The PDK used here is IHP SG13G2 with a modified .lib file: the timing, capacitance and power values were changed, while the .lef, .gds and wire RC files are unchanged. All results below are for the modified .lib, and differ from what the original PDK gives.

<file path="src/rtl/vec_feeder_pkg.sv">
// Shared types and default sizing for the vector-engine feeder.
package vec_feeder_pkg;

  localparam int unsigned DATA_W_DEF  = 32;
  localparam int unsigned IDX_W_DEF   = 10;
  localparam int unsigned TMO_CYC_DEF = 1048576;
  localparam int unsigned MAX_LEN     = 2**IDX_W_DEF;

  typedef enum logic [1:0] {
    IDLE = 2'd0,
    LOAD = 2'd1,
    WAIT = 2'd2,
    FIN  = 2'd3
  } state_e;

endpackage

</file>
<file path="src/rtl/vec_feeder_done_watch.sv">
// Watches the engine done level while armed: stale-safe rising-edge detect,
// timeout detection and a saturating count of armed cycles.
module done_watch #(
  parameter int unsigned DATA_W  = 32,
  parameter int unsigned TMO_CYC = 1048576
) (
  input  logic              clk,
  input  logic              rst,
  input  logic              clr,
  input  logic              arm,
  input  logic              done,
  output logic              hit,
  output logic              tmo,
  output logic [DATA_W-1:0] cycles
);

  localparam int unsigned TMO_W = $clog2(TMO_CYC + 1);

  logic              done_q;
  logic              prev_q;
  logic              arm_q;
  logic [TMO_W-1:0]  tmo_cnt_q;
  logic [DATA_W-1:0] cyc_q;
  logic [DATA_W-1:0] cyc_d;
  logic              entry_s;

  // The first armed cycle treats the previous done sample as high, so a level
  // left over from the prior job can never look like a fresh rising edge.
  assign entry_s = arm & ~arm_q;
  assign hit     = arm & done_q & ~prev_q & ~entry_s;
  assign tmo     = arm & ~hit & (tmo_cnt_q == TMO_W'(TMO_CYC - 1));
  assign cyc_d   = (&cyc_q) ? cyc_q : cyc_q + DATA_W'(1);
  assign cycles  = cyc_q;

  always_ff @(posedge clk or negedge rst) begin
    if (!rst) begin
      done_q    <= 1'b0;
      prev_q    <= 1'b0;
      arm_q     <= 1'b0;
      tmo_cnt_q <= '0;
      cyc_q     <= '0;
    end else begin
      done_q <= done;
      prev_q <= done_q;
      arm_q  <= arm;
      if (clr) begin
        tmo_cnt_q <= '0;
        cyc_q     <= '0;
      end else if (arm) begin
        tmo_cnt_q <= tmo_cnt_q + TMO_W'(1);
        cyc_q     <= cyc_d;
      end else begin
        tmo_cnt_q <= tmo_cnt_q;
        cyc_q     <= cyc_q;
      end
    end
  end

endmodule

</file>
<file path="src/rtl/vec_feeder.sv">
// Host-side feeder: takes a job length and an (a,b) stream, writes the engine
// memory, publishes n, then waits for done and reports cycles/errors.
module vec_feeder
  import vec_feeder_pkg::*;
#(
  parameter int unsigned DATA_W  = DATA_W_DEF,
  parameter int unsigned IDX_W   = IDX_W_DEF,
  parameter int unsigned TMO_CYC = TMO_CYC_DEF
) (
  input  logic              clk,
  input  logic              rst,
  input  logic              cmd_valid,
  output logic              cmd_ready,
  input  logic [DATA_W-1:0] cmd_len,
  input  logic              s_valid,
  output logic              s_ready,
  input  logic [DATA_W-1:0] s_a,
  input  logic [DATA_W-1:0] s_b,
  output logic              acc_we,
  output logic [IDX_W-1:0]  acc_index,
  output logic [DATA_W-1:0] acc_a_data,
  output logic [DATA_W-1:0] acc_b_data,
  output logic [DATA_W-1:0] acc_n,
  input  logic              acc_done,
  output logic              busy,
  output logic              finish,
  output logic              err_len,
  output logic              err_timeout,
  output logic [DATA_W-1:0] cycles
);

  localparam logic [DATA_W:0] MAX_LEN_C = {{DATA_W{1'b0}}, 1'b1} << IDX_W;

  state_e            state_q;
  logic [IDX_W-1:0]  idx_q;
  logic              acc_we_q;
  logic [IDX_W-1:0]  acc_index_q;
  logic [DATA_W-1:0] acc_a_q;
  logic [DATA_W-1:0] acc_b_q;
  logic [DATA_W-1:0] acc_n_q;
  logic              finish_q;
  logic              err_len_q;
  logic              err_tmo_q;

  logic cmd_acc_s;
  logic last_s;
  logic hit_s;
  logic tmo_s;

  assign cmd_ready = (state_q == IDLE);
  assign s_ready   = (state_q == LOAD);
  assign busy      = (state_q != IDLE);
  assign cmd_acc_s = cmd_valid & cmd_ready;
  assign last_s    = (DATA_W'(idx_q) == acc_n_q - DATA_W'(1));

  assign acc_we      = acc_we_q;
  assign acc_index   = acc_index_q;
  assign acc_a_data  = acc_a_q;
  assign acc_b_data  = acc_b_q;
  assign acc_n       = acc_n_q;
  assign finish      = finish_q;
  assign err_len     = err_len_q;
  assign err_timeout = err_tmo_q;

  done_watch #(
    .DATA_W  (DATA_W),
    .TMO_CYC (TMO_CYC)
  ) u_done_watch (
    .clk    (clk),
    .rst    (rst),
    .clr    (cmd_acc_s),
    .arm    (state_q == WAIT),
    .done   (acc_done),
    .hit    (hit_s),
    .tmo    (tmo_s),
    .cycles (cycles)
  );

  // Job FSM with registered write port, status and completion pulse.
  always_ff @(posedge clk or negedge rst) begin
    if (!rst) begin
      state_q     <= IDLE;
      idx_q       <= '0;
      acc_we_q    <= 1'b0;
      acc_index_q <= '0;
      acc_a_q     <= '0;
      acc_b_q     <= '0;
      acc_n_q     <= '0;
      finish_q    <= 1'b0;
      err_len_q   <= 1'b0;
      err_tmo_q   <= 1'b0;
    end else begin
      acc_we_q <= 1'b0;
      finish_q <= (state_q == FIN);
      case (state_q)
        IDLE: begin
          if (cmd_valid) begin
            acc_n_q   <= cmd_len;
            idx_q     <= '0;
            err_len_q <= 1'b0;
            err_tmo_q <= 1'b0;
            if (cmd_len == '0) begin
              state_q <= FIN;
            end else if ({1'b0, cmd_len} > MAX_LEN_C) begin
              err_len_q <= 1'b1;
              state_q   <= FIN;
            end else begin
              state_q <= LOAD;
            end
          end
        end
        LOAD: begin
          if (s_valid) begin
            acc_we_q    <= 1'b1;
            acc_index_q <= idx_q;
            acc_a_q     <= s_a;
            acc_b_q     <= s_b;
            idx_q       <= idx_q + IDX_W'(1);
            if (last_s) begin
              state_q <= WAIT;
            end
          end
        end
        WAIT: begin
          if (hit_s) begin
            state_q <= FIN;
          end else if (tmo_s) begin
            err_tmo_q <= 1'b1;
            state_q   <= FIN;
          end
        end
        FIN: begin
          state_q <= IDLE;
        end
        default: begin
          state_q <= IDLE;
        end
      endcase
    end
  end

endmodule

</file>
<file path="config.mk">
export PLATFORM = ihp-sg13g2
export DESIGN_NAME = vec_feeder
export DESIGN_NICKNAME = d
export VERILOG_FILES = /design/src/rtl/vec_feeder_pkg.sv /design/src/rtl/vec_feeder_done_watch.sv /design/src/rtl/vec_feeder.sv
export SDC_FILE = /design/constraint.sdc
export NUM_CORES = 1
export LEC_CHECK = 0
export ABC_AREA = 0
export BUFFER_PORTS_ARGS = -buffer_cell sg13g2_buf_2
export CAP_MARGIN = 20
export CORE_ASPECT_RATIO = 0.6
export CORE_MARGIN = 24
export CORE_UTILIZATION = 55
export DETAILED_ROUTE_END_ITERATION = 10
export LIB_FILES = /design/modified/sg13g2_stdcell_typ_1p20V_25C.lib
export PLACE_DENSITY = 0.92
export SYNTH_ARGS = -nofsm -noshare
export SYNTH_HDL_FRONTEND = slang
export SYNTH_SLANG_ARGS = --single-unit
</file>
<file path="constraint.sdc">
create_clock -name clk -period 2.6 [get_ports clk]
set_clock_uncertainty 0.15 [all_clocks]
set_input_delay 0.13 -clock clk [delete_from_list [all_inputs] [get_ports clk]]
set_output_delay 0.13 -clock clk [all_outputs]
set_load 0.02 [all_outputs]
</file>
<file path="ihp-sg13g2_excerpts/config.mk">
# Excerpt of ihp-sg13g2/config.mk
# The design's config.mk overrides what is set with ?=.
export DONT_USE_CELLS += \
sg13g2_lgcp_1 \
sg13g2_sighold \
sg13g2_slgcp_1 \
sg13g2_dfrbp_2
export MIN_ROUTING_LAYER    ?= Metal2
export MAX_ROUTING_LAYER    ?= Metal5
</file>
<file path="ihp-sg13g2_excerpts/tech.lef">
# Excerpt of ihp-sg13g2/lef/sg13g2_tech.lef
LAYER Metal1
  TYPE ROUTING ;
  DIRECTION HORIZONTAL ;
  PITCH 0.42 ;
  WIDTH 0.16 ;
END Metal1
LAYER Metal2
  TYPE ROUTING ;
  DIRECTION VERTICAL ;
  PITCH 0.48 ;
  WIDTH 0.20 ;
END Metal2
LAYER Metal3
  TYPE ROUTING ;
  DIRECTION HORIZONTAL ;
  PITCH 0.42 ;
  WIDTH 0.20 ;
END Metal3
LAYER Metal4
  TYPE ROUTING ;
  DIRECTION VERTICAL ;
  PITCH 0.48 ;
  WIDTH 0.20 ;
END Metal4
LAYER Metal5
  TYPE ROUTING ;
  DIRECTION HORIZONTAL ;
  PITCH 0.42 ;
  WIDTH 0.20 ;
END Metal5
# Excerpt of ihp-sg13g2/lef/sg13g2_stdcell.lef
SITE CoreSite
  CLASS CORE ;
  SIZE 0.48 BY 3.78 ;
END CoreSite
</file>
<file path="ihp-sg13g2_excerpts/setRC.tcl">
# Excerpt of ihp-sg13g2/setRC.tcl
# Resistance in kohm and capacitance in pF, per um of wire. Final timing uses extracted values instead.
set_layer_rc -layer Metal2 -resistance 2.53519E-03 -capacitance 1.69121E-04
set_layer_rc -layer Metal3 -resistance 1.54329E-03 -capacitance 1.82832E-04
set_layer_rc -layer Metal4 -resistance 6.31424E-04 -capacitance 1.66454E-04
set_layer_rc -layer Metal5 -resistance 6.84051E-04 -capacitance 8.57431E-05
set_wire_rc -signal -resistance 2.07259E-03 -capacitance 1.73072E-04
set_wire_rc -clock -resistance 2.48603E-03 -capacitance 1.44812E-04
</file>
<file path="ihp-sg13g2_excerpts/modified/cells.lib">
/* modified .lib: these are not the original PDK's values */
/* Excerpt of the modified library that the flow read. Cells: for some kinds of gate, the type with
   the most instances after synthesis of run 1. Some cells of the worst setup path after layout of
   run 1 are included. Some of that path's arcs have their delay table, with only the index points
   near the path's slews and loads. Where several tables fit an arc's edges, the slowest sets its
   delay; tables that set no delay on this path are left out. The other tables are samples, cut to
   their first index points. Other cells, attributes and tables are omitted. */
/* /design/modified/sg13g2_stdcell_typ_1p20V_25C.lib (modified) */
library (sg13g2_stdcell_typ_1p20V_25C) {
  delay_model : table_lookup;
  capacitive_load_unit (1,pf);
  leakage_power_unit : "1pW";
  time_unit : "1ns";
  voltage_unit : "1V";
  input_threshold_pct_fall : 50;
  input_threshold_pct_rise : 50;
  nom_voltage : 1.2;
  output_threshold_pct_fall : 50;
  output_threshold_pct_rise : 50;
  slew_lower_threshold_pct_fall : 20;
  slew_lower_threshold_pct_rise : 20;
  slew_upper_threshold_pct_fall : 80;
  slew_upper_threshold_pct_rise : 80;
  power_lut_template (POWER_7x7ds1) {
    variable_1 : input_transition_time;
    variable_2 : total_output_net_capacitance;
  }
  lu_table_template (TIMING_DELAY_7x7ds1) {
    variable_1 : input_net_transition;
    variable_2 : total_output_net_capacitance;
  }
  power_lut_template (passive_POWER_7x1ds1) {
    variable_1 : input_transition_time;
  }
  cell (sg13g2_a21oi_1) {
    area : 9.072;
    cell_leakage_power : 87.0025;
    pin (Y) {
      direction : "output";
      function : "!((A1*A2)+B1)";
      max_capacitance : 0.3;
      timing () {
        related_pin : "A1";
        timing_sense : negative_unate;
        timing_type : combinational;
        cell_rise (TIMING_DELAY_7x7ds1) {
          index_1 ("0.0186, 0.0966");
          index_2 ("0.001, 0.0234, 0.039");
          values ( \
            "0.0497248, 0.189425, 0.28486", \
            "0.0770067, 0.223832, 0.319716" \
          );
        }
      }
    }
    pin (A1) {
      direction : "input";
      capacitance : 0.00304406;
    }
    pin (A2) {
      direction : "input";
      capacitance : 0.00307998;
    }
    pin (B1) {
      direction : "input";
      capacitance : 0.00290707;
    }
  }
  cell (sg13g2_and2_1) {
    area : 9.072;
    cell_leakage_power : 60.5484;
    pin (X) {
      direction : "output";
      function : "(A*B)";
      max_capacitance : 0.3;
      timing () {
        related_pin : "A";
        timing_sense : positive_unate;
        timing_type : combinational;
        cell_rise (TIMING_DELAY_7x7ds1) {
          index_1 ("0.0186, 0.0966, 0.174");
          index_2 ("0.001, 0.0234, 0.039");
          values ( \
            "0.0762421, 0.155344, 0.205603", \
            "0.11326, 0.193482, 0.243653", \
            "0.137553, 0.218724, 0.269155" \
          );
        }
      }
    }
    pin (A) {
      direction : "input";
      capacitance : 0.00211032;
    }
    pin (B) {
      direction : "input";
      capacitance : 0.00210498;
    }
  }
  cell (sg13g2_buf_1) {
    area : 7.2576;
    cell_leakage_power : 49.6426;
    pin (X) {
      direction : "output";
      function : "A";
      max_capacitance : 0.3;
      timing () {
        related_pin : "A";
        timing_sense : positive_unate;
        timing_type : combinational;
        cell_fall (TIMING_DELAY_7x7ds1) {
          index_1 ("0.174, 0.3294, 0.6408");
          index_2 ("0.0234, 0.039");
          values ( \
            "0.114425, 0.138965", \
            "0.136212, 0.160686", \
            "0.16609, 0.190589" \
          );
        }
      }
    }
    pin (A) {
      direction : "input";
      capacitance : 0.00178808;
    }
  }
  cell (sg13g2_dfrbpq_1) {
    area : 48.9888;
    cell_leakage_power : 393.097;
    pin (Q) {
      direction : "output";
      function : "IQ";
      max_capacitance : 0.3;
      timing () {
        related_pin : "CLK";
        timing_sense : non_unate;
        timing_type : rising_edge;
        cell_rise (TIMING_DELAY_7x7ds1) {
          index_1 ("0.0186, 0.0966, 0.174");
          index_2 ("0.001, 0.0234");
          values ( \
            "0.181322, 0.257005", \
            "0.224904, 0.301254", \
            "0.25468, 0.33089" \
          );
        }
      }
    }
    pin (CLK) {
      direction : "input";
      capacitance : 0.00213265;
      internal_power () {
        rise_power (passive_POWER_7x1ds1) {
          index_1 ("0.0186, 0.0966, 0.174");
          values ( \
            "0.00762229, 0.00735574, 0.00737396" \
          );
        }
      }
    }
    pin (D) {
      direction : "input";
      capacitance : 0.00109311;
    }
    pin (RESET_B) {
      direction : "input";
      capacitance : 0.00391673;
    }
    ff (IQ,IQN) {
      clear : "RESET_B'";
      clocked_on : "CLK";
      next_state : "D";
    }
  }
  cell (sg13g2_inv_1) {
    area : 5.4432;
    cell_leakage_power : 28.3514;
    pin (Y) {
      direction : "output";
      function : "!(A)";
      max_capacitance : 0.3;
      timing () {
        related_pin : "A";
        timing_sense : negative_unate;
        timing_type : combinational;
        cell_rise (TIMING_DELAY_7x7ds1) {
          index_1 ("0.0186, 0.0966, 0.174");
          index_2 ("0.001, 0.0234, 0.039");
          values ( \
            "0.0135727, 0.056032, 0.0845704", \
            "0.02629, 0.0840701, 0.113746", \
            "0.0326431, 0.10628, 0.139416" \
          );
        }
      }
    }
    pin (A) {
      direction : "input";
      capacitance : 0.00203589;
    }
  }
  cell (sg13g2_mux2_1) {
    area : 18.144;
    cell_leakage_power : 128.096;
    pin (X) {
      direction : "output";
      function : "(!S*A0)+(S*A1)";
      max_capacitance : 0.3;
      timing () {
        related_pin : "A0";
        timing_sense : positive_unate;
        timing_type : combinational;
        cell_rise (TIMING_DELAY_7x7ds1) {
          index_1 ("0.0186, 0.0966");
          index_2 ("0.001, 0.0234, 0.039");
          values ( \
            "0.0839835, 0.159055, 0.206242", \
            "0.121735, 0.19716, 0.24445" \
          );
        }
      }
      internal_power () {
        related_pin : "S";
        rise_power (POWER_7x7ds1) {
          index_1 ("0.0186, 0.0966");
          index_2 ("0.001, 0.0234");
          values ( \
            "0.00662604, 0.00690388", \
            "0.00655936, 0.00682311" \
          );
        }
      }
    }
    pin (A0) {
      direction : "input";
      capacitance : 0.00247469;
    }
    pin (A1) {
      direction : "input";
      capacitance : 0.0025673;
    }
    pin (S) {
      direction : "input";
      capacitance : 0.00449478;
    }
  }
  cell (sg13g2_nand2_1) {
    area : 7.2576;
    cell_leakage_power : 58.4968;
    pin (Y) {
      direction : "output";
      function : "!(A*B)";
      max_capacitance : 0.3;
    }
    pin (A) {
      direction : "input";
      capacitance : 0.00210673;
    }
    pin (B) {
      direction : "input";
      capacitance : 0.00217403;
    }
  }
  cell (sg13g2_nand4_1) {
    area : 10.8864;
    pin (Y) {
      direction : "output";
      function : "!(A*B*C*D)";
      max_capacitance : 0.3;
      timing () {
        related_pin : "A";
        timing_sense : negative_unate;
        timing_type : combinational;
        cell_fall (TIMING_DELAY_7x7ds1) {
          index_1 ("0.0186, 0.0966");
          index_2 ("0.0234, 0.039");
          values ( \
            "0.196054, 0.297733", \
            "0.223686, 0.325746" \
          );
        }
      }
    }
    pin (A) {
      direction : "input";
      capacitance : 0.00209585;
    }
    pin (B) {
      direction : "input";
      capacitance : 0.00219755;
    }
    pin (C) {
      direction : "input";
      capacitance : 0.00221122;
    }
    pin (D) {
      direction : "input";
      capacitance : 0.00218952;
    }
  }
  cell (sg13g2_nor2_1) {
    area : 7.2576;
    cell_leakage_power : 35.6571;
    pin (Y) {
      direction : "output";
      function : "!(A+B)";
      max_capacitance : 0.3;
    }
    pin (A) {
      direction : "input";
      capacitance : 0.00206766;
    }
    pin (B) {
      direction : "input";
      capacitance : 0.00198496;
    }
  }
  cell (sg13g2_nor3_1) {
    area : 9.072;
    pin (Y) {
      direction : "output";
      function : "!(A+B+C)";
      max_capacitance : 0.3;
      timing () {
        related_pin : "A";
        timing_sense : negative_unate;
        timing_type : combinational;
        cell_rise (TIMING_DELAY_7x7ds1) {
          index_1 ("0.0966, 0.174");
          index_2 ("0.001, 0.0234");
          values ( \
            "0.0992698, 0.293894", \
            "0.114335, 0.314943" \
          );
        }
      }
    }
    pin (A) {
      direction : "input";
      capacitance : 0.00204747;
    }
    pin (B) {
      direction : "input";
      capacitance : 0.00205514;
    }
    pin (C) {
      direction : "input";
      capacitance : 0.00197116;
    }
  }
  cell (sg13g2_o21ai_1) {
    area : 9.072;
    cell_leakage_power : 91.1808;
    pin (Y) {
      direction : "output";
      function : "!((A1+A2)*B1)";
      max_capacitance : 0.3;
      timing () {
        related_pin : "A1";
        timing_sense : negative_unate;
        timing_type : combinational;
        cell_rise (TIMING_DELAY_7x7ds1) {
          index_1 ("0.0186, 0.0966, 0.174");
          index_2 ("0.001, 0.0234");
          values ( \
            "0.0728572, 0.243753", \
            "0.10393, 0.279075", \
            "0.124134, 0.309304" \
          );
        }
      }
    }
    pin (A1) {
      direction : "input";
      capacitance : 0.0030344;
    }
    pin (A2) {
      direction : "input";
      capacitance : 0.00300654;
    }
    pin (B1) {
      direction : "input";
      capacitance : 0.00288867;
    }
  }
  cell (sg13g2_or4_1) {
    area : 14.5152;
    cell_leakage_power : 48.4025;
    pin (X) {
      direction : "output";
      function : "(A+B+C+D)";
      max_capacitance : 0.3;
      timing () {
        related_pin : "A";
        timing_sense : positive_unate;
        timing_type : combinational;
        cell_rise (TIMING_DELAY_7x7ds1) {
          index_1 ("0.0186, 0.0966, 0.174");
          index_2 ("0.001, 0.0234");
          values ( \
            "0.060795, 0.123472", \
            "0.099567, 0.162106", \
            "0.126359, 0.19001" \
          );
        }
      }
    }
    pin (A) {
      direction : "input";
      capacitance : 0.00232906;
    }
    pin (B) {
      direction : "input";
      capacitance : 0.00224744;
    }
    pin (C) {
      direction : "input";
      capacitance : 0.00221795;
    }
    pin (D) {
      direction : "input";
      capacitance : 0.00214406;
    }
  }
  cell (sg13g2_xor2_1) {
    area : 14.5152;
    cell_leakage_power : 123.827;
    pin (X) {
      direction : "output";
      function : "(A^B)";
      max_capacitance : 0.3;
      timing () {
        related_pin : "B";
        timing_sense : positive_unate;
        timing_type : combinational;
        when : "!A";
        cell_rise (TIMING_DELAY_7x7ds1) {
          index_1 ("0.0186, 0.0966, 0.174");
          index_2 ("0.001, 0.0234");
          values ( \
            "0.0793503, 0.215548", \
            "0.112547, 0.251046", \
            "0.135116, 0.273696" \
          );
        }
      }
      internal_power () {
        related_pin : "B";
        rise_power (POWER_7x7ds1) {
          index_1 ("0.0186, 0.0966");
          index_2 ("0.001, 0.0234");
          values ( \
            "0.00742155, 0.00698425", \
            "0.00669373, 0.00663575" \
          );
        }
      }
    }
    pin (A) {
      direction : "input";
      capacitance : 0.00430895;
    }
    pin (B) {
      direction : "input";
      capacitance : 0.00385171;
    }
  }
}
</file>
(results with the modified .lib)
# [After elaboration in Yosys (flattened, before gate mapping)]
# Index checks and enable logic that the tools add are counted.
[word_totals] reg_bits=178 in_bits=101 elab_cells=80
[classes] muxes=24 eq_ne=12 addsub=4 n_bitwise=11 n_reduce_logical=13 n_lt_le_gt_ge=1
[ops] op="$mux 32" count=3
[ops] op="$mux 21" count=2
[ops] op="$add 32x1->32 const B" count=1
[ops] op="$eq 10x32->1" count=1
[ops] op="$gt 32x11->1 const B" count=1
[ops] op="$logic_not 32->1" count=1
[ops] op="$reduce_and 32->1" count=1
[ops] op="$sub 32x1->32 const B" count=1
[ops] op="$add 21x1->21 const B" count=1
[ops] op="$eq 21x20->1 const B" count=1
[ops] op="$mux 10" count=2
[ops] op="$pmux 10 s2" count=1
[ops] op="$mux 2" count=7
[ops] op="$add 10x1->10 const B" count=1
[ops] op="$ne 2x2->1 const B" count=5
[ops] op="$pmux 2 s4" count=1
[ops] op="$reduce_and 4->1" count=2
[ops] op="$reduce_bool 2->1" count=4
[ops] op="$and 1x1->1" count=7
[ops] op="$mux 1" count=7
[ops] op="$reduce_and 2->1" count=3
[ops] op="$eq 2x2->1 const B" count=2
[ops] op="$not 1->1" count=4
[ops] op="$ne 3x3->1 const B" count=1
[ops] op="other kinds (5)" count=5

# [Depth between registers and ports, before layout]
# Gate-level depths: netlist of run 1.
[depth] ltp_word=10 ltp_mapped=9 depth_no_buf=7

# [By module]
# Synthesis of run 1 repeated with hierarchy kept, for this count alone.
[unflattened] hier_cells=699 area_unflattened_um2=14810.8
[modules_own_cells] module="vec_feeder" area_per_inst_um2=9525.4 instances=1 cells_per_inst=389
[modules_own_cells] module="done_watch" area_per_inst_um2=5285.3 instances=1 cells_per_inst=310

# [Worst setup path before layout of run 1]
# Ideal clock, no wire load.
[synth_path] path_type="register to register" start="register u_done_watch.cyc_q[12] (netlist: u_done_watch.cycles[12])" end="register u_done_watch.cyc_q[28] (netlist: u_done_watch.cycles[28])" path_buffers=2 setup_slack_ns=1.161 period_less_slack_ns=1.439 t_arrival_ns=1.151 setup_time_ns=0.138 required_time_ns=2.312 stages_incl_launch_ff=9 path_cell_list="dfrbpq_1 > and4_1 > buf_4 > and4_1 > and2_1 > buf_8 > nand4_1 > xor2_1 > nor2_2"
[synth_between] elab_chain_len=4 elab_cells_between_ends=7 cone_classes="add/sub (1); eq/ne (1); mux (3); reduce/logical (2)"
[synth_rtl] item="start, declared" line="vec_feeder_done_watch.sv:23" rtl="logic [DATA_W-1:0] cyc_q;"
[synth_rtl] item="start signal, assigned" line="vec_feeder_done_watch.sv:51" rtl="cyc_q <= cyc_d;"
[synth_rtl] item="start signal, assigned" line="vec_feeder_done_watch.sv:54" rtl="cyc_q <= cyc_q;"
[synth_rtl] item="$add 32x1->32" line="vec_feeder_done_watch.sv:32" rtl="assign cyc_d = (&cyc_q) ? cyc_q : cyc_q + DATA_W'(1);"
[synth_rtl] item="$mux 32" line="vec_feeder_done_watch.sv:32"
[synth_rtl] item="$mux 32" line="vec_feeder_done_watch.sv:49" rtl="end else if (arm) begin"
[synth_rtl] item="$mux 32" line="vec_feeder_done_watch.sv:46" rtl="if (clr) begin"
# Several ways; a longest one is shown, not always the timed one. The select of a mux whose other input is x is not followed.
# A chain may end at the register's enable or synchronous reset.

# [Worst setup path after layout of run 1]
[layout_path] start="register u_done_watch.cyc_q[20] (netlist: u_done_watch.cycles[20])" end="register u_done_watch.cyc_q[2] (netlist: u_done_watch.cycles[2])"
[layout_between] elab_chain_len=3
[layout_rtl] item="$reduce_and 32->1" line="vec_feeder_done_watch.sv:32"
[layout_rtl] item="$ne 2x2->1 (no source line)"
[layout_rtl] item="$reduce_and 2->1 (no source line)"
# No other way between the ends.

# [Cells and area after synthesis of run 1, for the excerpt's cell types]
[synth_cells_by_type] cell="dfrbpq_1" count=178 area_um2=8720.0
[synth_cells_by_type] cell="mux2_1" count=107 area_um2=1941.4
[synth_cells_by_type] cell="nor2_1" count=62 area_um2=450.0
[synth_cells_by_type] cell="xor2_1" count=37 area_um2=537.1
[synth_cells_by_type] cell="nand2_1" count=32 area_um2=232.2
[synth_cells_by_type] cell="buf_1" count=28 area_um2=203.2
[synth_cells_by_type] cell="nand4_1" count=24 area_um2=261.3
[synth_cells_by_type] cell="o21ai_1" count=17 area_um2=154.2
[synth_cells_by_type] cell="inv_1" count=17 area_um2=92.5
[synth_cells_by_type] cell="and2_1" count=13 area_um2=117.9
[synth_cells_by_type] cell="nor3_1" count=11 area_um2=99.8
[synth_cells_by_type] cell="a21oi_1" count=10 area_um2=90.7
[synth_cells_by_type] cell="or4_1" count=4 area_um2=58.1
[synth_cells_by_type] cell="types not in the excerpt (26)" count=139 area_um2=1730.8
[synth_cells_by_type] cell="total" count=679 area_um2=14689.2

# [Cell delays on the worst setup path of the routed design of run 1]
# With extracted wires. A load is pins plus wire; the timer also models wire resistance, so a delay can differ from the table's value at that load.
[layout_path_start] path_type="register to register" launch_clk_at_ns=0.2183
[layout_path_arcs] cell="dfrbpq_1" pins="CLK -> Q" edges="rise -> rise" input_wire_delay_ns=0.0000 input_slew_ns=0.0175 fanout=3 load_pF=0.0184 arc_delay_ns=0.2392
[layout_path_arcs] cell="nand4_1" pins="D -> Y" edges="rise -> fall" input_wire_delay_ns=0.0004 input_slew_ns=0.0954 fanout=3 load_pF=0.0110 arc_delay_ns=0.1570
[layout_path_arcs] cell="nor3_1" pins="A -> Y" edges="fall -> rise" input_wire_delay_ns=0.0001 input_slew_ns=0.1284 fanout=5 load_pF=0.0196 arc_delay_ns=0.2690
[layout_path_arcs] cell="buf_1" pins="A -> X" edges="rise -> rise" input_wire_delay_ns=0.0003 input_slew_ns=0.2660 fanout=5 load_pF=0.0243 arc_delay_ns=0.1343
[layout_path_arcs] cell="nand4_1" pins="A -> Y" edges="rise -> fall" input_wire_delay_ns=0.0004 input_slew_ns=0.0746 fanout=4 load_pF=0.0266 arc_delay_ns=0.2368
[layout_path_arcs] cell="buf_1" pins="A -> X" edges="fall -> fall" input_wire_delay_ns=0.0006 input_slew_ns=0.2657 fanout=8 load_pF=0.0374 arc_delay_ns=0.1486
[layout_path_arcs] cell="nand3_1" pins="C -> Y" edges="fall -> rise" input_wire_delay_ns=0.0011 input_slew_ns=0.0860 fanout=1 load_pF=0.0087 arc_delay_ns=0.0694
[layout_path_arcs] cell="xor2_1" pins="B -> X" edges="rise -> rise" input_wire_delay_ns=0.0001 input_slew_ns=0.0531 fanout=1 load_pF=0.0088 arc_delay_ns=0.1416
[layout_path_arcs] cell="nor2_1" pins="B -> Y" edges="rise -> fall" input_wire_delay_ns=0.0002 input_slew_ns=0.1105 fanout=1 load_pF=0.0076 arc_delay_ns=0.0669
[layout_capture] t_arrival_ns=1.6843 required_time_ns=2.5214 setup_slack_ns=0.8372

(results with the modified .lib)
==> flow_metrics.tcl, run 1 <==
set metrics [dict create \
    p_per_area_nw_per_um2 284 \
    ys.flop_type "dfrbpq_1" \
    n_antenna_cell 0 \
    initial_core_util_pct 57.6 \
    placed_cells 941 \
    syn_nets 780 \
    clock_latency_ps 220 \
    placed_area_sq_um 16900 \
    violations "fanout limit" \
    area_delta_synth_final_pct 37.0 \
    cts_resized 0 \
    io_pins 246 \
    grt_start_max_net_pins 17 \
    vias_per_cell 6.29 \
    dp.final_hpwl_microns 26400 \
    total_power_mw 5.72 \
    drt-total-wl_microns 39100 \
    place_congestion 0.567 \
    place_ws_ps 955 \
    crit_type "reg2reg" \
    cts_tree "built" \
    routed_wire_length_per_instance_microns 35.5 \
    hold_class "reg2reg" \
    vias 6939 \
    drc 0 \
    rsz0062_at_grt "false" \
    critPathRequiredTime_ps 2520 \
    setup_viol_count_final 0 \
    crit_fanout 8 \
    syn_avg_cell_area_sq_um 21.6 \
    synthCells 679 \
    ys_warn_count 1 \
    max_freq_mhz 567 \
    numCtsBuffers 49 \
    grt_overflow 0 \
    yosys.area.top_type_share_pct 59.4 \
    grt_pass1_vias 7120 \
    fin_crit_sh_pct 67.8 \
    final_core_util_pct 79.0 \
    min_period_ps 1760 \
    hold_slack_ps 90.2 \
    finish.instance_area_sq_um 20100 \
    slew_violations 0 \
    antenna_found_initial 0 \
    firstDrtPassIters 5 \
    run_status "finished with violations" \
    register_area_sq_um 8720 \
    synth_seq_cells 178 \
    htreeDepth 5 \
    synthesis.area_sq_um 14700 \
    die_x_microns 259 \
    cts_setup_buffers 0 \
    die_area_sq_um 45200 \
    drv_fanout 1 \
    maxCapViolCount 0 \
    port_buffers 245 \
    start_kind "flip-flop" \
    hold_viol 0 \
    fill_cells 840 \
    antenna_left 0 \
    cts-root-buf "buf_8" \
    core_region_area_sq_um 25500 \
    grt_usage_pct 11.2 \
    instances_no_fill 1103 \
    fin_ws_ps 837 \
    peakVddDrop_uv 4020 \
    synth_top_area_cell "dfrbpq_1" \
    seq_area_frac_synth_pct 59.4 \
    cts_hold_buf 99 \
    cts.path.max_buffers 3 \
    relSlewSlack_pct 87.8 \
    cp-end-kind "flip-flop" \
    synth_area_leaders "dfrbpq_1 59%, mux2_1 13%, xor2_1 3.7%" \
    crit_arrival_ps 1680 \
    grt_pass1_wl_microns 57500 \
    rows 32 \
    tns_ps 0 \
    drive_above_1_share_pct 29.3 \
    leakage_nw 364 \
    fp.dieH_microns 175 \
    drtIter0Drc 586 \
    cts_sinks 178 \
    n_tap_cell 0 \
    multi_input_area_sq_um 5390 \
    clk_pin_slew_worst_paths_ps 20 \
    synthDistinctLibCells 39 \
    nets 1192 \
    worst_pin_slew_ps 307 \
]
## cells in the mapped netlist (4+ instances only)
master and number:
a21o_1 4, a21oi_1 10, a22oi_1 4, and2_1 13, and3_1 7, and4_1 7, buf_1 28, buf_2 10
dfrbpq_1 178, inv_1 17, mux2_1 107, nand2_1 32, nand2b_1 4, nand3_1 26, nand4_1 24, nor2_1 62
nor2b_1 6, nor3_1 11, nor4_1 16, o21ai_1 17, or2_1 4, or4_1 4, xnor2_1 21, xor2_1 37
## placed cells by master, fill, tap and decap left out, drive strengths merged
master	Yosys	final
a21o	4	4
a21oi	12	12
a221oi	3	3
a22oi	4	4
and2	14	14
and3	8	8
and4	7	7
buf	45	370
dfrbpq	178	178
dlygate4sd3	0	99
inv	18	18
mux2	108	108
nand2	32	32
nand2b	4	4
nand3	26	26
nand3b	3	3
nand4	24	24
nor2	65	65
nor2b	6	6
nor3	13	13
nor4	18	18
o21ai	17	17
or2	4	4
or3	4	4
or4	4	4
xnor2	21	21
xor2	37	37
## flip-flops by register name, summed over array words and instances (netlist names)
| register | cells |
|---|---|
| acc_b_data | 32 |
| acc_n | 32 |
| acc_index | 10 |
| idx_q | 10 |
| err_timeout | 1 |
| acc_we | 1 |
| u_done_watch.tmo_cnt_q | 21 |
| u_done_watch.arm_q | 1 |
| state_q | 2 |
| finish | 1 |
| u_done_watch.cycles | 32 |
| acc_a_data | 32 |
| u_done_watch.done_q | 1 |
| err_len | 1 |
| u_done_watch.prev_q | 1 |
## metal layers
metal / global-route usage, % / wire, microns / up-vias
Metal1: - / - / 3347
Metal2: 29.8 / 22000 / 3358
Metal3: 15.8 / 15300 / 232
Metal4: 0.732 / 1770 / 2
Metal5: 0 / 9 / -
## cell type report
cell class,count,area share [%]
inverter,18,0.496
sequential,178,43.3
multi-input combinational,438,26.8
timing repair buffer,406,21.3
clock buffer,63,8.10
## where the power goes
part | internal (mW) | total, mW | switching (mW)
Sequential | 2.71 | 2.83 | 0.125
Combinational | 0.349 | 0.793 | 0.443
Clock | 1.32 | 2.09 | 0.770
## cells by family after synthesis
family	Yosys count	synth area share, %
buf+inv	63	3.98
simple gates	232	14.8
mux	108	13.4
flops	178	59.4
xor+xnor	58	5.73
compound gates	40	2.80
## worst paths after layout
path / start / to / slack [ps] / cells after the start
max in group asynchronous: rst / acc_a_data[10] / 1390 / 7
min in group asynchronous: rst / idx_q[1] / 230 / 2
setup reg to reg: u_done_watch.cycles[20] / u_done_watch.cycles[2] / 840 / 8
setup / recovery: u_done_watch.cycles[20] / u_done_watch.cycles[2] / 840 / 8
hold reg to reg: u_done_watch.done_q / u_done_watch.prev_q / 90 / 0
hold / removal: u_done_watch.done_q / u_done_watch.prev_q / 90 / 0
## critical path: stages (launching register included)
cell	delay (ps)
dfrbpq_1	240
nand4_1	160
nor3_1	270
buf_1	130
nand4_1	240
buf_1	150
nand3_1	70
xor2_1	140
nor2_1	70
Power figures use the tool's default switching activity.
==> inputs of run 2 (changes only) <==
CORE_UTILIZATION = 48   (was 55)
PLACE_DENSITY = 0.85   (was 0.92)
clock period = 1.5 ns   (was 2.6 ns; I/O delays follow)
(results with the modified .lib)
==> run 2 against run 1 <==
Net effect:
- combinational power increased by 74%
- via count decreased by 3.6%
- die area increased by 11%
- largest power group unchanged
- the flow still finishes with violations (fanout limit)
- largest cell class unchanged
- worst hold slack got worse by 63 ps
- global-route usage decreased by 2.0 points
- critical endpoint is now u_done_watch.cycles[29]
==> flow_metrics.tcl, run 2 (synthesis gave the netlist of run 1 again) <==
set metrics [dict create \
    run_status "finished with violations" \
    violations "fanout limit" \
    routed-wl-metal3_microns 15800 \
    vias_per_cell 5.85 \
    critPathRequiredTime_ps 1430 \
    cp_cell_sequence "nand4_1 -> buf_2 -> nor4_1 -> buf_2 -> and2_2 -> buf_1 -> nand4_1 -> xor2_1 -> nor2_2" \
    clock_latency_ps 220 \
    n_tap_cell 0 \
    hold_class "in2reg" \
    n_antenna_cell 0 \
    grt_usage_pct 9.19 \
    crit_fanout 8 \
    fin_crit_sh_pct 95.0 \
    crit_type "reg2reg" \
    fill_cells 1287 \
    antenna_found_initial 0 \
    cts-root-buf "buf_8" \
    slew_violations 0 \
    drv_fanout 1 \
    wl_metal4_microns 630 \
    max_freq_mhz 702 \
    drtIter0Drc 278 \
    max_stage_delay_ps 240 \
    drt-total-wl_microns 36000 \
    antenna_left 0 \
    finish.instance_area_sq_um 20500 \
    cp-end-kind "flip-flop" \
    start_kind "flip-flop" \
    cts_tree "built" \
    grt_pass1_wl_microns 53600 \
    metal2_length_microns 19500 \
    firstDrtPassIters 4 \
    p_per_area_nw_per_um2 481 \
    io_pins 246 \
    htreeDepth 5 \
    routed_wire_length_per_instance_microns 31.5 \
    crit_arrival_ps 1360 \
    core_region_area_sq_um 29800 \
    cts.path.max_buffers 3 \
    initial_core_util_pct 49.2 \
    final_common_cell "buf_2" \
    area_delta_synth_final_pct 39.3 \
    setup_viol_count_final 0 \
    maxCapViolCount 0 \
    cts_sinks 178 \
    hold_viol 0 \
    leakage_nw 543 \
    clk_pin_slew_worst_paths_ps 20 \
    drive_above_1_share_pct 29.6 \
    most-common-layout-cells "269 x buf_2, 175 x dfrbpq_1, 107 x mux2_1" \
    grt_start_max_net_pins 17 \
    nets 1233 \
    dp.final_hpwl_microns 26200 \
    final_core_util_pct 68.6 \
    fp.dieH_microns 184 \
    port_buffers 245 \
    place_ws_ps 27.1 \
    tns_ps 0 \
    worst_pin_slew_ps 325 \
    slowest_stage "dfrbpq_1" \
    grt_pass1_vias 7189 \
    drc 0 \
    peakVddDrop_uv 5050 \
    die_area_sq_um 50300 \
    grt_overflow 0 \
    relSlewSlack_pct 87.0 \
    vias 6691 \
    numCtsBuffers 49 \
    placed_area_sq_um 17100 \
    die_x_microns 274 \
    fin_ws_ps 74.8 \
    min_period_ps 1430 \
    place_congestion 0.593 \
    rows 35 \
]
==> run 2: changes by cell type in the layout (fill, tap and decap cells not counted), moves of 3 or more <==
cell / previous run / this run
dfrbpq_1: 178 / 175
buf_1: 61 / 93
dfrbpq_2: 0 / 3
buf_2: 260 / 269
==> run 2: cell type report <==
cell class                 instances  area [sq um]  share of cell area, %
inverter                          18          99.8                  0.488
sequential                       178          8730                   42.6
clock buffer                      63          1630                   7.97
timing repair buffer             447          4600                   22.5
multi-input combinational        438          5400                   26.4
==> run 2: metal layers <==
metal	global-route usage, %	share of wire (%)	up-vias
Metal1	-	-	3414
Metal5	0	0	-
Metal2	22.9	54	3162
Metal4	0	1.8	0
Metal3	14.8	44	115
==> run 2: power breakdown <==
group | internal [mW] | switching (mW) | total, mW
Combinational | 0.624 | 0.753 | 1.38
Sequential | 4.70 | 0.198 | 4.89
Clock | 2.29 | 1.28 | 3.57
==> run 2: stage by stage <==
| step | cells | hold slack, ps | power, mW |
|---|---|---|---|
| detailed placement | 965 | 14.7 | 6.13 |
| floorplan | 679 | -37.6 | 5.58 |
| global placement | 965 | 15.8 | 6.09 |
| finish | 1144 | 26.9 | 9.85 |
| global route | 1144 | 33.0 | 10.2 |
| CTS | 1127 | 16.7 | 9.85 |
==> run 2: critical path: cells and delay by family (launching register included) <==
family / cells / cell delay [ps]
flops: 1 / 240
buf+inv: 3 / 250
xor+xnor: 1 / 130
simple gates: 5 / 510
==> run 2: worst paths after layout <==
kind	end	slack, ps	cells past startpoint	startpoint
worst min-delay path	acc_index[8]	30	4	s_valid
worst max register to register	u_done_watch.cycles[29]	70	9	u_done_watch.cycles[3]
max in group asynchronous	u_done_watch.tmo_cnt_q[4]	610	5	rst
worst min register to register	u_done_watch.prev_q	90	0	u_done_watch.done_q
worst max-delay path	u_done_watch.cycles[29]	70	9	u_done_watch.cycles[3]
min in group asynchronous	acc_a_data[20]	260	3	rst
==> run 2: what timing repair did <==
| action | 4_1_cts | 5_1_grt |
|---|---|---|
| hold buffers | 99 | 0 |
| resized for setup | 1 | 7 |
| setup buffers | 0 | 17 |
| hold endpoints to repair | 102 | 0 |
| pin swaps | 0 | 9 |
| setup endpoints to repair | 1 | 22 |
==> inputs of run 3 (changes only) <==
ABC_CLOCK_PERIOD_IN_PS = 1500   (was unset)
CORE_UTILIZATION = 35   (was 48)
PLACE_DENSITY = 0.67   (was 0.85)
(results with the modified .lib)
==> run 3 against run 2 <==
Net effect:
- the run still ends with fanout limit unresolved
- wire length shrank 1.1%
- sequential cell count is the same
- clock power is essentially flat
- sequential power is essentially flat
- first-iteration DRC count shrank 32%
- maximum frequency grew 0.54%
- critical path depth shrank 1
- critical endpoint is now u_done_watch.cycles[26]
- largest cell class unchanged
==> flow_metrics.tcl, run 3 (synthesis gave the netlist of run 1 again) <==
set metrics [dict create \
    setup_viol_count_final 0 \
    most-common-layout-cells "274 x buf_2, 175 x dfrbpq_1, 107 x mux2_1" \
    final_core_util_pct 49.9 \
    fp.dieH_microns 207 \
    p_per_area_nw_per_um2 480 \
    place_congestion 0.580 \
    cp-end-kind "flip-flop" \
    peakVddDrop_uv 9110 \
    cts.path.max_buffers 3 \
    final_common_cell "buf_2" \
    worst_pin_slew_ps 329 \
    n_antenna_cell 0 \
    run_status "finished with violations" \
    tns_ps 0 \
    relSlewSlack_pct 86.9 \
    grtUsagemetal3_pct 12.2 \
    antenna_left 0 \
    critPathRequiredTime_ps 1430 \
    finish.instance_area_sq_um 20500 \
    firstDrtPassIters 4 \
    fill_cells 2252 \
    slew_violations 0 \
    power_frac_seq_pct 49.6 \
    cts_tree "built" \
    grt_pass1_vias 7142 \
    numCtsBuffers 49 \
    swShare_pct 22.4 \
    placed_area_sq_um 17100 \
    fin_crit_sh_pct 94.5 \
    crit_arrival_ps 1350 \
    placed_cells 974 \
    crit_type "reg2reg" \
    grt_use_metal4_pct 0 \
    p_sw_mw 2.20 \
    vias 6478 \
    grt_usage_pct 7.10 \
    area_delta_synth_final_pct 39.3 \
    drv_fanout 1 \
    drt-total-wl_microns 35600 \
    violations "fanout limit" \
    leakage_nw 1070 \
    max_freq_mhz 705 \
    nets 1230 \
    hold_class "in2reg" \
    io_pins 246 \
    dp.final_hpwl_microns 27000 \
    rows 41 \
    die_area_sq_um 64600 \
    cts-root-buf "buf_8" \
    use_metal2_pct 16.6 \
    drtIter0Drc 188 \
    grt_pass1_wl_microns 52500 \
    routed_wire_length_per_instance_microns 31.2 \
    antenna_found_initial 0 \
    busiest_layer "Metal2" \
    comb_power_share_pct 13.9 \
    core_region_area_sq_um 41000 \
    instances_no_fill 1141 \
    start_kind "flip-flop" \
    hold_viol 0 \
    p_int_mw 7.61 \
    min_period_ps 1420 \
    clk_pin_slew_worst_paths_ps 20 \
    drive_above_1_share_pct 30.1 \
    vias_per_cell 5.68 \
    drc 0 \
    grt_start_max_net_pins 17 \
    clock_latency_ps 220 \
    port_buffers 245 \
    cts_sinks 178 \
    die_x_microns 312 \
    n_tap_cell 0 \
    maxCapViolCount 0 \
    crit_fanout 6 \
    initial_core_util_pct 35.8 \
    grt_overflow 0 \
    htreeDepth 5 \
    p_clk_share_pct 36.5 \
]
[run 3: cell types whose count changed in the layout (fill, tap and decap cells not counted)]
| cell | delta |
|---|---|
| buf_2 | +5 |
| nand2b_2 | +1 |
| buf_1 | -8 |
| and3_1 | +1 |
| or3_2 | -1 |
| nor4_1 | -1 |
| or3_1 | +1 |
| nand2b_1 | -1 |
| and3_2 | -1 |
| nor4_2 | +1 |
[run 3: critical path, cell delays in order (launching register included)]
cell and delay, ps:
dfrbpq_1 240, nand4_1 90, buf_2 70, buf_1 50, or3_1 200, nor3_2 130
nand4_1 110, o21ai_1 100, and3_1 150
[run 3: path summary, 6_finish.rpt]
kind,start,endpoint,slack (ps),cells after the start
max,u_done_watch.cycles[3],u_done_watch.cycles[26],80,8
min,acc_done,u_done_watch.done_q,40,2
max reg2reg,u_done_watch.cycles[3],u_done_watch.cycles[26],80,8
min reg2reg,u_done_watch.done_q,u_done_watch.prev_q,90,0
max in group asynchronous,rst,acc_index[2],570,5
min in group asynchronous,rst,idx_q[5],180,2
[run 3: power groups by stage]
| stage | combinational, mW | clock, mW | sequential, mW |
|---|---|---|---|
| finish | 1.36 | 3.58 | 4.87 |
| detailed placement | 1.25 | 0 | 4.89 |
| global route | 1.49 | 3.87 | 4.91 |
| CTS | 1.37 | 3.66 | 4.87 |
| floorplan | 0.560 | 0 | 5.02 |
| global placement | 1.24 | 0 | 4.88 |
[run 3: area by class of cell]
type	instances	area, sq um	area share [%]
Multi-Input combinational cell	438	5410	26.5
Sequential cell	178	8730	42.6
Timing Repair Buffer	444	4590	22.4
Clock buffer	63	1630	7.97
Inverter	18	99.8	0.488
[run 3: routing by layer]
metal	wire length (microns)	share of wire, %
Metal5	0	0
Metal4	324	0.91
Metal3	16400	46
Metal2	18900	53
[run 3: stage by stage]
step | power, mW | worst slack (ps) | hold slack (ps)
finish | 9.82 | 82.5 | 41.8
global route | 10.3 | -12.9 | 21.5
CTS | 9.90 | 40.3 | 28.4
detailed placement | 6.14 | 48.7 | 5.85
global placement | 6.11 | 81.6 | 6.22
floorplan | 5.58 | 60.5 | -37.6
[run 3: repair_timing]
item	CTS	global route
setup buffers	0	5
resized for setup	0	9
endpoints found under the setup margin	0	18
hold buffers	99	0
endpoints found under the hold margin	104	0
